===== src/rtl/instr_loader_if.sv =====
// instr_loader_if: start/stream/memory-write/status bundle for instr_loader.
// slave = loader side, master = host side that drives start and the stream.
interface instr_loader_if #(
   parameter int ADDR_W = 10
);

   // Load request and byte stream
   logic              start;
   logic              in_valid;
   logic [7:0]        in_data;
   logic              in_ready;

   // Instruction memory byte write port
   logic              mem_we;
   logic [ADDR_W-1:0] mem_addr;
   logic [7:0]        mem_data;

   // Status
   logic              busy;
   logic              done;
   logic              err;

   modport slave (
      input  start,
      input  in_valid,
      input  in_data,
      output in_ready,
      output mem_we,
      output mem_addr,
      output mem_data,
      output busy,
      output done,
      output err
   );

   modport master (
      output start,
      output in_valid,
      output in_data,
      input  in_ready,
      input  mem_we,
      input  mem_addr,
      input  mem_data,
      input  busy,
      input  done,
      input  err
   );

endinterface


===== src/rtl/instr_loader.sv =====
// instr_loader: receives a 16-bit word count plus 4*N little-endian bytes and writes
// them to instruction memory at byte addresses 0..4N-1, one write per accepted byte.
// Ports: clk, rstn (async, active-low), bus (instr_loader_if.slave):
//   start, in_valid/in_data/in_ready stream, mem_we/mem_addr/mem_data write port,
//   busy/done/err status.
// Optional macro LOADER_CHECKSUM_EN: a trailing XOR checksum byte is required.
module instr_loader #(
   parameter int ADDR_W = 10
) (
   input  logic          clk,
   input  logic          rstn,
   instr_loader_if.slave bus
);

   // Largest word count that still fits the memory without wrapping.
   localparam int unsigned MAX_WORDS = 2 ** (ADDR_W - 2);

`ifdef LOADER_CHECKSUM_EN
   typedef enum logic [2:0] {
      S_IDLE,
      S_LEN_LO,
      S_LEN_HI,
      S_DATA,
      S_CSUM,
      S_DONE,
      S_ERR
   } state_t;
`else
   typedef enum logic [2:0] {
      S_IDLE,
      S_LEN_LO,
      S_LEN_HI,
      S_DATA,
      S_DONE,
      S_ERR
   } state_t;
`endif

   state_t            state_q;
   state_t            state_d;

   logic [7:0]        len_lo_q;
   logic [ADDR_W-1:0] last_q;
   logic [ADDR_W:0]   cnt_q;

   logic              we_q;
   logic [ADDR_W-1:0] addr_q;
   logic [7:0]        data_q;

`ifdef LOADER_CHECKSUM_EN
   logic [7:0]        csum_q;
`endif

   logic              ready;
   logic              accept;
   logic              start_ok;
   logic              last_byte;
   logic [15:0]       n_words;
   logic              n_too_big;
   logic              n_zero;

   // Word count is only meaningful while the high byte is on in_data.
   assign n_words   = {bus.in_data, len_lo_q};
   assign n_too_big = 32'(n_words) > MAX_WORDS;
   assign n_zero    = n_words == 16'd0;

   assign accept    = bus.in_valid && ready;
   assign last_byte = cnt_q == {1'b0, last_q};

   always_comb begin
      ready    = 1'b0;
      start_ok = 1'b0;
      unique case (state_q)
         S_IDLE,
         S_DONE,
         S_ERR: begin
            start_ok = bus.start;
         end
         S_LEN_LO,
         S_LEN_HI,
`ifdef LOADER_CHECKSUM_EN
         S_CSUM,
`endif
         S_DATA: begin
            ready = 1'b1;
         end
         default: begin
            ready    = 1'b0;
            start_ok = 1'b0;
         end
      endcase
   end

   always_comb begin
      state_d = state_q;
      unique case (state_q)
         S_IDLE,
         S_DONE,
         S_ERR: begin
            if (start_ok) begin
               state_d = S_LEN_LO;
            end
         end
         S_LEN_LO: begin
            if (accept) begin
               state_d = S_LEN_HI;
            end
         end
         S_LEN_HI: begin
            if (accept) begin
               if (n_too_big) begin
                  state_d = S_ERR;
               end else if (n_zero) begin
`ifdef LOADER_CHECKSUM_EN
                  state_d = S_CSUM;
`else
                  state_d = S_DONE;
`endif
               end else begin
                  state_d = S_DATA;
               end
            end
         end
         S_DATA: begin
            if (accept && last_byte) begin
`ifdef LOADER_CHECKSUM_EN
               state_d = S_CSUM;
`else
               state_d = S_DONE;
`endif
            end
         end
`ifdef LOADER_CHECKSUM_EN
         S_CSUM: begin
            if (accept) begin
               if (bus.in_data == csum_q) begin
                  state_d = S_DONE;
               end else begin
                  state_d = S_ERR;
               end
            end
         end
`endif
         default: begin
            state_d = S_IDLE;
         end
      endcase
   end

   always_ff @(posedge clk or negedge rstn) begin
      if (!rstn) begin
         state_q <= S_IDLE;
      end else begin
         state_q <= state_d;
      end
   end

   // Length capture and the write pipeline; the write lands one cycle after accept.
   always_ff @(posedge clk or negedge rstn) begin
      if (!rstn) begin
         len_lo_q <= '0;
         last_q   <= '0;
         cnt_q    <= '0;
         we_q     <= 1'b0;
         addr_q   <= '0;
         data_q   <= '0;
      end else begin
         we_q <= 1'b0;
         if (start_ok) begin
            cnt_q <= '0;
         end
         if (state_q == S_LEN_LO && accept) begin
            len_lo_q <= bus.in_data;
         end
         if (state_q == S_LEN_HI && accept) begin
            // Index of the final byte, 4N-1; unused when N is zero.
            last_q <= ADDR_W'({n_words, 2'b00} - 18'd1);
         end
         if (state_q == S_DATA && accept) begin
            we_q   <= 1'b1;
            addr_q <= cnt_q[ADDR_W-1:0];
            data_q <= bus.in_data;
            cnt_q  <= cnt_q + (ADDR_W+1)'(1);
         end
      end
   end

`ifdef LOADER_CHECKSUM_EN
   always_ff @(posedge clk or negedge rstn) begin
      if (!rstn) begin
         csum_q <= '0;
      end else begin
         if (start_ok) begin
            csum_q <= '0;
         end else if (state_q == S_DATA && accept) begin
            csum_q <= csum_q ^ bus.in_data;
         end
      end
   end
`endif

   assign bus.in_ready = ready;
   assign bus.mem_we   = we_q;
   assign bus.mem_addr = addr_q;
   assign bus.mem_data = data_q;
   // Stays busy through the trailing write after the last byte.
   assign bus.busy     = ready || we_q;
   assign bus.done     = state_q == S_DONE;
   assign bus.err      = state_q == S_ERR;

endmodule


===== src/flat_wrapper.sv =====
// flat-port wrapper written by rule: the top's interface ports become plain ports
module instr_loader_flat 
#(
   parameter int ADDR_W = 10
)
  (clk, rstn, bus_start, bus_in_valid, bus_in_data, bus_in_ready, bus_mem_we, bus_mem_addr, bus_mem_data, bus_busy, bus_done, bus_err);
  instr_loader_if #(.ADDR_W(ADDR_W)) bus_i ();
  input  logic clk;
  input  logic rstn;
  input wire logic [$bits(bus_i.start)-1:0] bus_start;
  input wire logic [$bits(bus_i.in_valid)-1:0] bus_in_valid;
  input wire logic [$bits(bus_i.in_data)-1:0] bus_in_data;
  output wire logic [$bits(bus_i.in_ready)-1:0] bus_in_ready;
  output wire logic [$bits(bus_i.mem_we)-1:0] bus_mem_we;
  output wire logic [$bits(bus_i.mem_addr)-1:0] bus_mem_addr;
  output wire logic [$bits(bus_i.mem_data)-1:0] bus_mem_data;
  output wire logic [$bits(bus_i.busy)-1:0] bus_busy;
  output wire logic [$bits(bus_i.done)-1:0] bus_done;
  output wire logic [$bits(bus_i.err)-1:0] bus_err;
  assign bus_i.start = bus_start;
  assign bus_i.in_valid = bus_in_valid;
  assign bus_i.in_data = bus_in_data;
  assign bus_in_ready = bus_i.in_ready;
  assign bus_mem_we = bus_i.mem_we;
  assign bus_mem_addr = bus_i.mem_addr;
  assign bus_mem_data = bus_i.mem_data;
  assign bus_busy = bus_i.busy;
  assign bus_done = bus_i.done;
  assign bus_err = bus_i.err;
  instr_loader #(.ADDR_W(ADDR_W)) u_core (.clk(clk), .rstn(rstn), .bus(bus_i));
endmodule

===== config.mk =====
export PLATFORM = asap7
export DESIGN_NAME = instr_loader_flat
export DESIGN_NICKNAME = d
export VERILOG_FILES = /design/src/rtl/instr_loader_if.sv /design/src/rtl/instr_loader.sv /design/src/flat_wrapper.sv
export SDC_FILE = /design/constraint.sdc
export NUM_CORES = 1
export LEC_CHECK = 0
export BUFFER_PORTS_ARGS = -buffer_cell BUFx4_ASAP7_75t_R
export CORE_ASPECT_RATIO = 0.7
export CORE_MARGIN = 1
export CORE_UTILIZATION = 30
export CORNER = BC
export CTS_CLUSTER_SIZE = 28
export DETAILED_ROUTE_END_ITERATION = 8
export PLACE_DENSITY = 0.61
export SLEW_MARGIN = 20
export SYNTH_ARGS = -nofsm -noshare
export SYNTH_HDL_FRONTEND = slang
export SYNTH_SLANG_ARGS = --single-unit

===== constraint.sdc =====
# times in ps, capacitances in fF
create_clock -name clk -period 580 [get_ports clk]
set_input_delay 0 -clock clk [delete_from_list [all_inputs] [get_ports clk]]
set_output_delay 0 -clock clk [all_outputs]
set_load 2 [all_outputs]

==> flow_metrics.env, run 1 <==
export IMPL_cts_buffers=5
export IMPL_nNetsFinal=387
export IMPL_p_per_area_nw_per_um2=13930
export IMPL_core_um2=128.6
export IMPL_timing_rr_start="u_core.state_q[2]"
export IMPL_place_area_um2=45.58
export IMPL_ir_drop_uv=2146
export IMPL_cap_violations=0
export IMPL_post_drt_wl_per_cell_um=1.673
export IMPL_ys_ff_latch=50
export IMPL_vias=2757
export IMPL_cp_buffers_inverters=1
export IMPL_cp_max_fo=33
export IMPL_r2r_slack_ps=262
export IMPL_dp_hpwl_um=529.5
export IMPL_dp_cells=410
export IMPL_synth_cell_types=35
export IMPL_clkTransAtPathRegs_ps=23
export IMPL_r2r_end="u_core.cnt_q[6]"
export IMPL_timing_hold_ws_ps=4.076
export IMPL_final_hold_viol_count=0
export IMPL_grt_pass1_wl_mm=1.218
export IMPL_drtIter0Drc=96
export IMPL_most_common_layout_cells="50 x DFFASRHQNx1, 50 x TIEHIx1, 39 x BUFx4"
export IMPL_start_util=0.3049
export IMPL_end_kind="flop"
export IMPL_crit_chain="NAND2x1 -> OR3x1 -> INVx3 -> AOI21x1 -> AO21x1 -> AO32x1"
export IMPL_rsz0062_at_grt="false"
export IMPL_final_cells=446
export IMPL_first_pass_iters=3
export IMPL_hold_depth=4
export IMPL_globalplace_congestion=0.5327
export IMPL_ys_warn_count=1
export IMPL_clock_skew_ps=3.372
export IMPL_worst_slack_ps=262.0
export IMPL_root_buffer="BUFx4"
export IMPL_pre_cts_slack_ps=271.7
export IMPL_final_util=0.3762
export IMPL_antenna_left=0
export IMPL_cts_tree="done"
export IMPL_die_area_um2=181.1
export IMPL_grt_max_degree=51
export IMPL_cts_buffer_depth=2
export IMPL_crit_required_ps=615
export IMPL_synth_avg_cell_area_um2=0.1452
export IMPL_max_stage_delay_ps=70
export IMPL_dr_wl_m4_um=67
export IMPL_p_total_uw=674.1
export IMPL_cp_start_kind="flop"
export IMPL_grt_pass1_vias=2517
export IMPL_highest_layer="M5"
export IMPL_outcome="completed"
export IMPL_fp_dieH_um=11.56
export IMPL_setup_viol_count_final=0
export IMPL_wl_m3_um=343
export IMPL_finalMaxSlewViolations=0
export IMPL_wl_m2_um=323
export IMPL_tightest_slew_ps=187.2
export IMPL_numClockSinks=50
export IMPL_routed_wl_um=746
export IMPL_final_layout_size_suffix_gt1_frac=0.3218
export IMPL_h_tree_depth=2
export IMPL_worstPathArrival_ps=353
export IMPL_p_leak_nw=23.16
export IMPL_synthFlopType="DFFASRHQNx1"
export IMPL_tns_ps=0
export IMPL_reg2reg_depth=6
export IMPL_fin_crit_ps=318.0
export IMPL_critical_path_top_delay_family="simple AND/OR/NAND/NOR gates"
export IMPL_port_buffers=34
export IMPL_die_w_um=15.66
export IMPL_clkLatencyLatePin_ps=45
export IMPL_syn2layout_area_growth_pct=23.39
export IMPL_async_flop_share=1.000
export IMPL_synth_area_um2=39.21
export IMPL_cp_slowest_cell="DFFASRHQNx1"
export IMPL_final_area_um2=48.38
export IMPL_hold_path_class="primary input to flop"
export IMPL_post_drt_via_cell_ratio=6.182
export IMPL_whs_endpoint="u_core.state_q[0]"
export IMPL_num_antenna_cells=0
export IMPL_rows=35
export IMPL_fin_crit_sh=0.5483
export IMPL_ios=35
export IMPL_crit_type="flop to flop"
export IMPL_timing_slew_headroom=0.4151
export IMPL_overflow=0
export IMPL_track_usage=0.05153
export IMPL_max_clock_freq_ghz=3.145
export IMPL_drc=0
export IMPL_syn_inst=270
export IMPL_hold_start="bus_in_valid"
export IMPL_synth_seq_area_share=0.4835
export IMPL_cts_resized=0
## kinds of logic (layout without fill, tap and decap cells)
kind of cell    after synthesis  after routing  share of synthesized area
simple gates                 84             84                     0.1964
buf+inv                      52            109                    0.07698
compound gates               72             72                     0.1971
xor+xnor                     11             11                    0.04500
other cells                   1             50                   0.001116
flops                        50             50                     0.4835
## power by group
group / internal, mW / total, mW / switching [mW]
Sequential: 0.196 / 0.251 / 0.0550
Clock: 0.0241 / 0.0702 / 0.0461
Combinational: 0.196 / 0.353 / 0.157
## Yosys cell counts, drive strengths merged (2+ instances only)
master     count  area share
DFFASRHQN     50        0.48
INV           39       0.044
AO21          31       0.069
NAND2         21       0.047
AND2          20       0.045
NOR2          17       0.038
BUF           13       0.033
OA21          11       0.029
AOI21          9       0.027
AND3           8       0.018
XNOR2          8       0.033
AND4           5       0.013
OAI21          5       0.015
OR3            5       0.013
AOI22          4       0.015
OR4            4       0.010
AO22           3       0.010
XOR2           3       0.012
AO32           2      0.0060
OA211          2      0.0060
OR5            2      0.0060
## state kept, by name (all words and copies together) (netlist names)
register / cells
u_core.len_lo_q: 8
u_core.last_q: 9
u_core.state_q: 3
u_core.bus.mem_data: 8
u_core.bus.mem_addr: 10
u_core.cnt_q: 11
u_core.bus.mem_we: 1
## worst max-delay path by stage
stage / start / to / slack, ps / cells past startpoint
final: u_core.state_q[2] / u_core.cnt_q[6] / 262 / 6
after global routing: u_core.state_q[2] / u_core.cnt_q[6] / 249 / 6
after CTS: u_core.state_q[2] / u_core.cnt_q[6] / 269 / 6
after detailed placement: u_core.state_q[2] / u_core.cnt_q[6] / 272 / 6
after global placement: u_core.state_q[2] / u_core.cnt_q[6] / 280 / 6
after floorplan: u_core.cnt_q[4] / u_core.cnt_q[10] / 387 / 4
## worst reg2reg max path, delay by kind of cell, from the launching register on
kind                   cells  stage delay (ps)
AO/OA/AOI/OAI              3               95
buffers and inverters      1               59
flip-flops                 1               70
AND/OR/NAND/NOR            2               85
## layer usage
layer / up-vias / GRT usage
M7: - / 0
M6: 0 / 0
M5: 0 / 0.01051
M4: 19 / 0.02151
M3: 129 / 0.09034
M2: 1562 / 0.1316
M1: 1047 / -
## timing repair
item / in CTS / in global routing
setup buffers: 0 / 0
hold buffers: 28 / 0
endpoints found under the hold margin: 68 / 0
## layout make-up
| cell class | count | area (µm²) |
|---|---|---|
| clock inverter | 3 | 0.2479 |
| sequential | 50 | 18.95 |
| clock buffer | 5 | 0.5103 |
| tie | 50 | 2.187 |
| fill | 616 | 80.22 |
| inverter | 39 | 1.735 |
| tap | 70 | 2.041 |
| multi-input combinational | 167 | 17.19 |
| timing repair buffer | 62 | 5.511 |
Power figures use the tool's default switching activity.
==> inputs of run 2 (changes only) <==
--- a/config.mk
+++ b/config.mk
@@ -12,7 +12,7 @@
 export CORNER = BC
 export CTS_CLUSTER_SIZE = 28
 export DETAILED_ROUTE_END_ITERATION = 8
-export PLACE_DENSITY = 0.61
+export PLACE_DENSITY = 0.62
 export SLEW_MARGIN = 20
 export SYNTH_ARGS = -nofsm -noshare
 export SYNTH_HDL_FRONTEND = slang
==> constraint.sdc (replaced) <==
# times in ps, capacitances in fF
create_clock -name clk -period 270 [get_ports clk]
set_input_delay 0 -clock clk [delete_from_list [all_inputs] [get_ports clk]]
set_output_delay 0 -clock clk [all_outputs]
set_load 2 [all_outputs]
==> run 2 against run 1 <==
  * Flip-flop and latch count did not move
  * Critical path depth unchanged
  * Core utilization rose by 0.33 points
  * Combinational power increased by 120%
  * Setup slack got worse by 220 ps
  * Cell area rose by 0.87%
  * First-iteration DRC count fell by 25%
  * Cell count is 0.45% higher
  * Sequential power grew 110%
  * Worst hold slack worse by 2.2 ps
  * Largest power group unchanged
==> flow_metrics.env, run 2 (synthesis gave the netlist of run 1 again) <==
export IMPL_p_per_area_nw_per_um2=30230
export IMPL_p_total_mw=1.475
export IMPL_end_kind="flop"
export IMPL_timing_hold_ws_ps=1.842
export IMPL_fin_crit_ps=229.2
export IMPL_setup_viol_count_final=0
export IMPL_place_area_um2=45.84
export IMPL_top_register="u_core.cnt_q"
export IMPL_r2r_end="u_core.len_lo_q[3]"
export IMPL_tns_ps=0
export IMPL_first_pass_iters=4
export IMPL_port_buffers=34
export IMPL_finalMaxSlewViolations=0
export IMPL_cp_max_fo=16
export IMPL_outcome="completed"
export IMPL_numClockSinks=50
export IMPL_die_w_um=15.66
export IMPL_routed_wl_um=734
export IMPL_clkTransAtPathRegs_ps=21
export IMPL_ir_drop_uv=5920
export IMPL_tightest_slew_ps=172.3
export IMPL_most_common_layout_cells="50 x DFFASRHQNx1, 50 x TIEHIx1, 39 x BUFx4"
export IMPL_final_util=0.3795
export IMPL_max_clock_freq_ghz=4.362
export IMPL_drc=0
export IMPL_hold_path_class="primary input to flop"
export IMPL_timing_rr_start="u_core.state_q[0]"
export IMPL_final_cells=448
export IMPL_largest_register_ffs=11
export IMPL_antenna_left=0
export IMPL_cp_start_kind="flop"
export IMPL_grt_pass1_wl_mm=1.244
export IMPL_h_tree_depth=2
export IMPL_crit_type="flop to flop"
export IMPL_worstPathArrival_ps=270
export IMPL_post_drt_wl_per_cell_um=1.638
export IMPL_r2r_slack_ps=41
export IMPL_reg2reg_depth=6
export IMPL_timing_slew_headroom=0.4614
export IMPL_p_leak_nw=23.64
export IMPL_globalplace_congestion=0.5230
export IMPL_die_area_um2=181.1
export IMPL_crit_required_ps=311
export IMPL_track_usage=0.05197
export IMPL_cp_endpoint="u_core.len_lo_q[3]"
export IMPL_fin_crit_sh=0.8490
export IMPL_cap_violations=0
export IMPL_post_drt_via_cell_ratio=5.969
export IMPL_syn2layout_area_growth_pct=24.47
export IMPL_core_um2=128.6
export IMPL_postCtsSetupBuffers=0
export IMPL_pre_cts_slack_ps=48.65
export IMPL_root_buffer="BUFx4"
export IMPL_dp_cells=413
export IMPL_rsz0062_at_grt="false"
export IMPL_worst_slack_ps=40.77
export IMPL_rows=35
export IMPL_num_antenna_cells=0
export IMPL_clock_skew_ps=3.015
export IMPL_grt_pass1_vias=2662
export IMPL_start_util=0.3049
export IMPL_vias=2674
export IMPL_cts_tree="done"
export IMPL_overflow=0
export IMPL_grt_max_degree=51
export IMPL_dp_hpwl_um=525.5
export IMPL_final_area_um2=48.80
export IMPL_ios=35
export IMPL_final_hold_viol_count=0
export IMPL_cts_buffer_depth=2
export IMPL_drtIter0Drc=72
export IMPL_clkLatencyLatePin_ps=44
export IMPL_worstSetupStartpoint="u_core.state_q[0]"
export IMPL_cts_buffers=5
export IMPL_cts_resized=0
export IMPL_nNetsFinal=389
export IMPL_fp_dieH_um=11.56
export IMPL_final_layout_size_suffix_gt1_frac=0.3254
[run 2: cell count changes in the layout (fill, tap and decap cells not counted), sizes merged]
cell | before | now
BUF | 67 | 72
INV | 42 | 39
[run 2: power by group]
part           switching, mW  total, mW  internal (mW)
registers              0.108      0.528          0.420
logic                  0.345      0.767          0.422
clock network         0.0892      0.180         0.0909
total                  0.542       1.48          0.933
[run 2: worst max-delay path: stages, from the launching register on]
cell and delay [ps]:
DFFASRHQNx1 63, INVx1 28, AND2x2 22, AND3x1 57, NOR2x1 17, AO21x1 18, BUFx2 13
[run 2: layout make-up]
type                       count  area, µm²
tap                           70      2.041
fill                         631      79.80
clock buffer                   8     0.9914
inverter                      39      1.735
sequential                    50      18.95
timing repair buffer          64      5.701
tie                           50      2.187
multi-input combinational    167      17.19
[run 2: worst min path at each step]
| stage | from | end | slack [ps] | depth (start not counted) |
|---|---|---|---|---|
| 4_1_cts | bus_in_data[0] | u_core.len_lo_q[0] | 0.7 | 4 |
| 3_3_place_gp | rstn | u_core.bus.mem_addr[8] | 19 | 1 |
| 6_report | bus_in_data[0] | u_core.len_lo_q[0] | 2 | 4 |
| 3_5_place_dp | rstn | u_core.cnt_q[8] | 18 | 1 |
| 5_1_grt | bus_in_data[0] | u_core.len_lo_q[0] | 2 | 4 |
| 2_1_floorplan | rstn | u_core.bus.mem_addr[0] | -17 | 0 |
[run 2: what timing repair did]
item                       4_1_cts  5_1_grt
setup endpoints to repair        0        0
hold endpoints to repair        68        0
hold buffers                    27        0
[run 2: metal layers]
| metal | GRT usage | vias to the layer above | wire length, µm |
|---|---|---|---|
| M7 | 0 | - | 0 |
| M6 | 0 | 0 | 0 |
| M3 | 0.09810 | 103 | 340 |
| M4 | 0.02238 | 23 | 59 |
| M2 | 0.1269 | 1497 | 323 |
| M5 | 0.007082 | 0 | 11 |
| M1 | - | 1051 | - |
==> inputs of run 3 (changes only) <==
==> constraint.sdc (replaced) <==
# times in ps, capacitances in fF
create_clock -name clk -period 190 [get_ports clk]
set_input_delay 0 -clock clk [delete_from_list [all_inputs] [get_ports clk]]
set_output_delay 0 -clock clk [all_outputs]
set_load 2 [all_outputs]
==> run 3 against run 2 <==
  * Non-clock buffer count increased by 21
  * Sequential power increased by 31%
  * Flip-flop and latch count unchanged
  * Worst hold slack got worse by 0.11 ps
  * Routed wire length increased by 2.9%
  * Power increased by 42%
  * First-iteration DRC count decreased by 21%
  * Fmax increased by 26%
  * Core utilization increased by 1.3 points
  * Clock skew decreased by 0.066 ps
  * Cell count increased by 4.5%
  * Critical path type unchanged
  * Critical endpoint is now u_core.cnt_q[9]
==> flow_metrics.env, run 3 (synthesis gave the netlist of run 1 again) <==
export IMPL_final_cells=468
export IMPL_die_w_um=15.66
export IMPL_core_um2=128.6
export IMPL_num_antenna_cells=0
export IMPL_cts_hold_buf=26
export IMPL_drtIter0Drc=57
export IMPL_port_buffers=34
export IMPL_wl_m2_um=330
export IMPL_ir_drop_uv=7929
export IMPL_cts_buffer_depth=2
export IMPL_final_area_um2=50.49
export IMPL_clkTransAtPathRegs_ps=20
export IMPL_dp_hpwl_um=549.9
export IMPL_vias=2766
export IMPL_track_usage=0.05324
export IMPL_ios=35
export IMPL_numClockSinks=50
export IMPL_first_pass_iters=2
export IMPL_end_kind="flop"
export IMPL_crit_chain="OR3x1 -> INVx3 -> BUFx6f -> AND2x2 -> AO22x1"
export IMPL_clock_skew_ps=2.950
export IMPL_h_tree_depth=2
export IMPL_final_util=0.3926
export IMPL_rsz0062_at_grt="false"
export IMPL_grt_max_degree=51
export IMPL_cts_buffers=5
export IMPL_cap_violations=0
export IMPL_clkLatencyLatePin_ps=43
export IMPL_fp_dieH_um=11.56
export IMPL_dr_wl_m4_um=70
export IMPL_post_drt_wl_per_cell_um=1.613
export IMPL_final_layout_size_suffix_gt1_frac=0.3593
export IMPL_worstPathArrival_ps=212
export IMPL_tightest_slew_ps=178.6
export IMPL_p_per_area_nw_per_um2=41550
export IMPL_cp_start_kind="flop"
export IMPL_dp_cells=435
export IMPL_crit_type="flop to flop"
export IMPL_largest_register_ffs=11
export IMPL_finalMaxSlewViolations=0
export IMPL_nNetsFinal=410
export IMPL_cts_resized=0
export IMPL_crit_required_ps=220
export IMPL_cp_slowest_cell="DFFASRHQNx1"
export IMPL_rows=35
export IMPL_timing_slew_headroom=0.4420
export IMPL_tns_ps=0
export IMPL_max_clock_freq_ghz=5.506
export IMPL_start_util=0.3049
export IMPL_syn2layout_area_growth_pct=28.78
export IMPL_cts_tree="done"
export IMPL_fillerInstances=628
export IMPL_top_register="u_core.cnt_q"
export IMPL_final_hold_viol_count=0
export IMPL_antenna_left=0
export IMPL_root_buffer="BUFx4"
export IMPL_routed_wl_um=755
export IMPL_grt_pass1_wl_mm=1.255
export IMPL_most_common_layout_cells="50 x DFFASRHQNx1, 50 x TIEHIx1, 39 x BUFx4"
export IMPL_drc=0
export IMPL_globalplace_congestion=0.5583
export IMPL_outcome="completed"
export IMPL_postCtsSetupBuffers=0
export IMPL_max_stage_delay_ps=55
export IMPL_hold_path_class="primary input to flop"
export IMPL_setup_viol_count_final=0
export IMPL_fin_crit_ps=181.6
export IMPL_post_drt_via_cell_ratio=5.910
export IMPL_cp_max_fo=15
export IMPL_overflow=0
export IMPL_place_area_um2=47.94
export IMPL_wl_m3_um=341
export IMPL_fin_crit_sh=0.9558
export IMPL_die_area_um2=181.1
export IMPL_grt_pass1_vias=2654
export IMPL_timing_hold_ws_ps=1.728
export IMPL_p_leak_nw=25.77
run 3: cell types whose count changed in the layout (fill, tap and decap cells not counted):
cell,previous run,this run
BUFx8,1,0
BUFx3,3,22
BUFx6f,0,3
BUFx12,1,0
run 3: cell type report:
type	instances	area [µm²]	share of cell area
repair buffers	85	7.727	0.1530
flip-flops and latches	50	18.95	0.3754
clock buffers	7	0.6561	0.01299
inverters	39	1.735	0.03436
tie cells	50	2.187	0.04332
multi-input cells	167	17.19	0.3405
well taps	70	2.041	0.04043
run 3: path summary, 6_finish.rpt:
path | start | depth (start not counted) | to | slack (ps)
min | bus_in_data[0] | 4 | u_core.bus.mem_data[0] | 2
min in group asynchronous | rstn | 3 | u_core.bus.mem_addr[0] | 9
max reg2reg | u_core.state_q[1] | 5 | u_core.cnt_q[9] | 8
min reg2reg | u_core.bus.mem_addr[5] | 1 | u_core.bus.mem_addr[5] | 40
max | u_core.state_q[1] | 5 | u_core.cnt_q[9] | 8
max in group asynchronous | rstn | 3 | u_core.bus.mem_data[5] | 138
run 3: power breakdown:
group	switching, mW	internal (mW)	total (mW)
clock network	0.119	0.0771	0.196
logic	0.559	0.648	1.21
registers	0.0968	0.597	0.694
total	0.775	1.32	2.10
run 3: worst max-delay path: cells and delay by family (launching register included):
kind,cells,cell delay (ps)
AOI/OAI and AO/OA,1,18
DFF,1,55
and+or+nand+nor,2,51
buffers and inverters,2,38
run 3: through the flow:
stage               power, mW  setup WS (ps)
detailed placement      1.909          14.08
CTS                     2.115          10.01
finish                  2.098          8.394
global placement        1.898          15.32
floorplan               1.600         0.3773
global route            2.186          4.230
run 3: routing by layer:
metal  track usage  share of wire
M5        0.007996          0.016
M7               0              0
M3         0.09725           0.45
M6               0              0
M4         0.02238          0.093
M2          0.1337           0.44
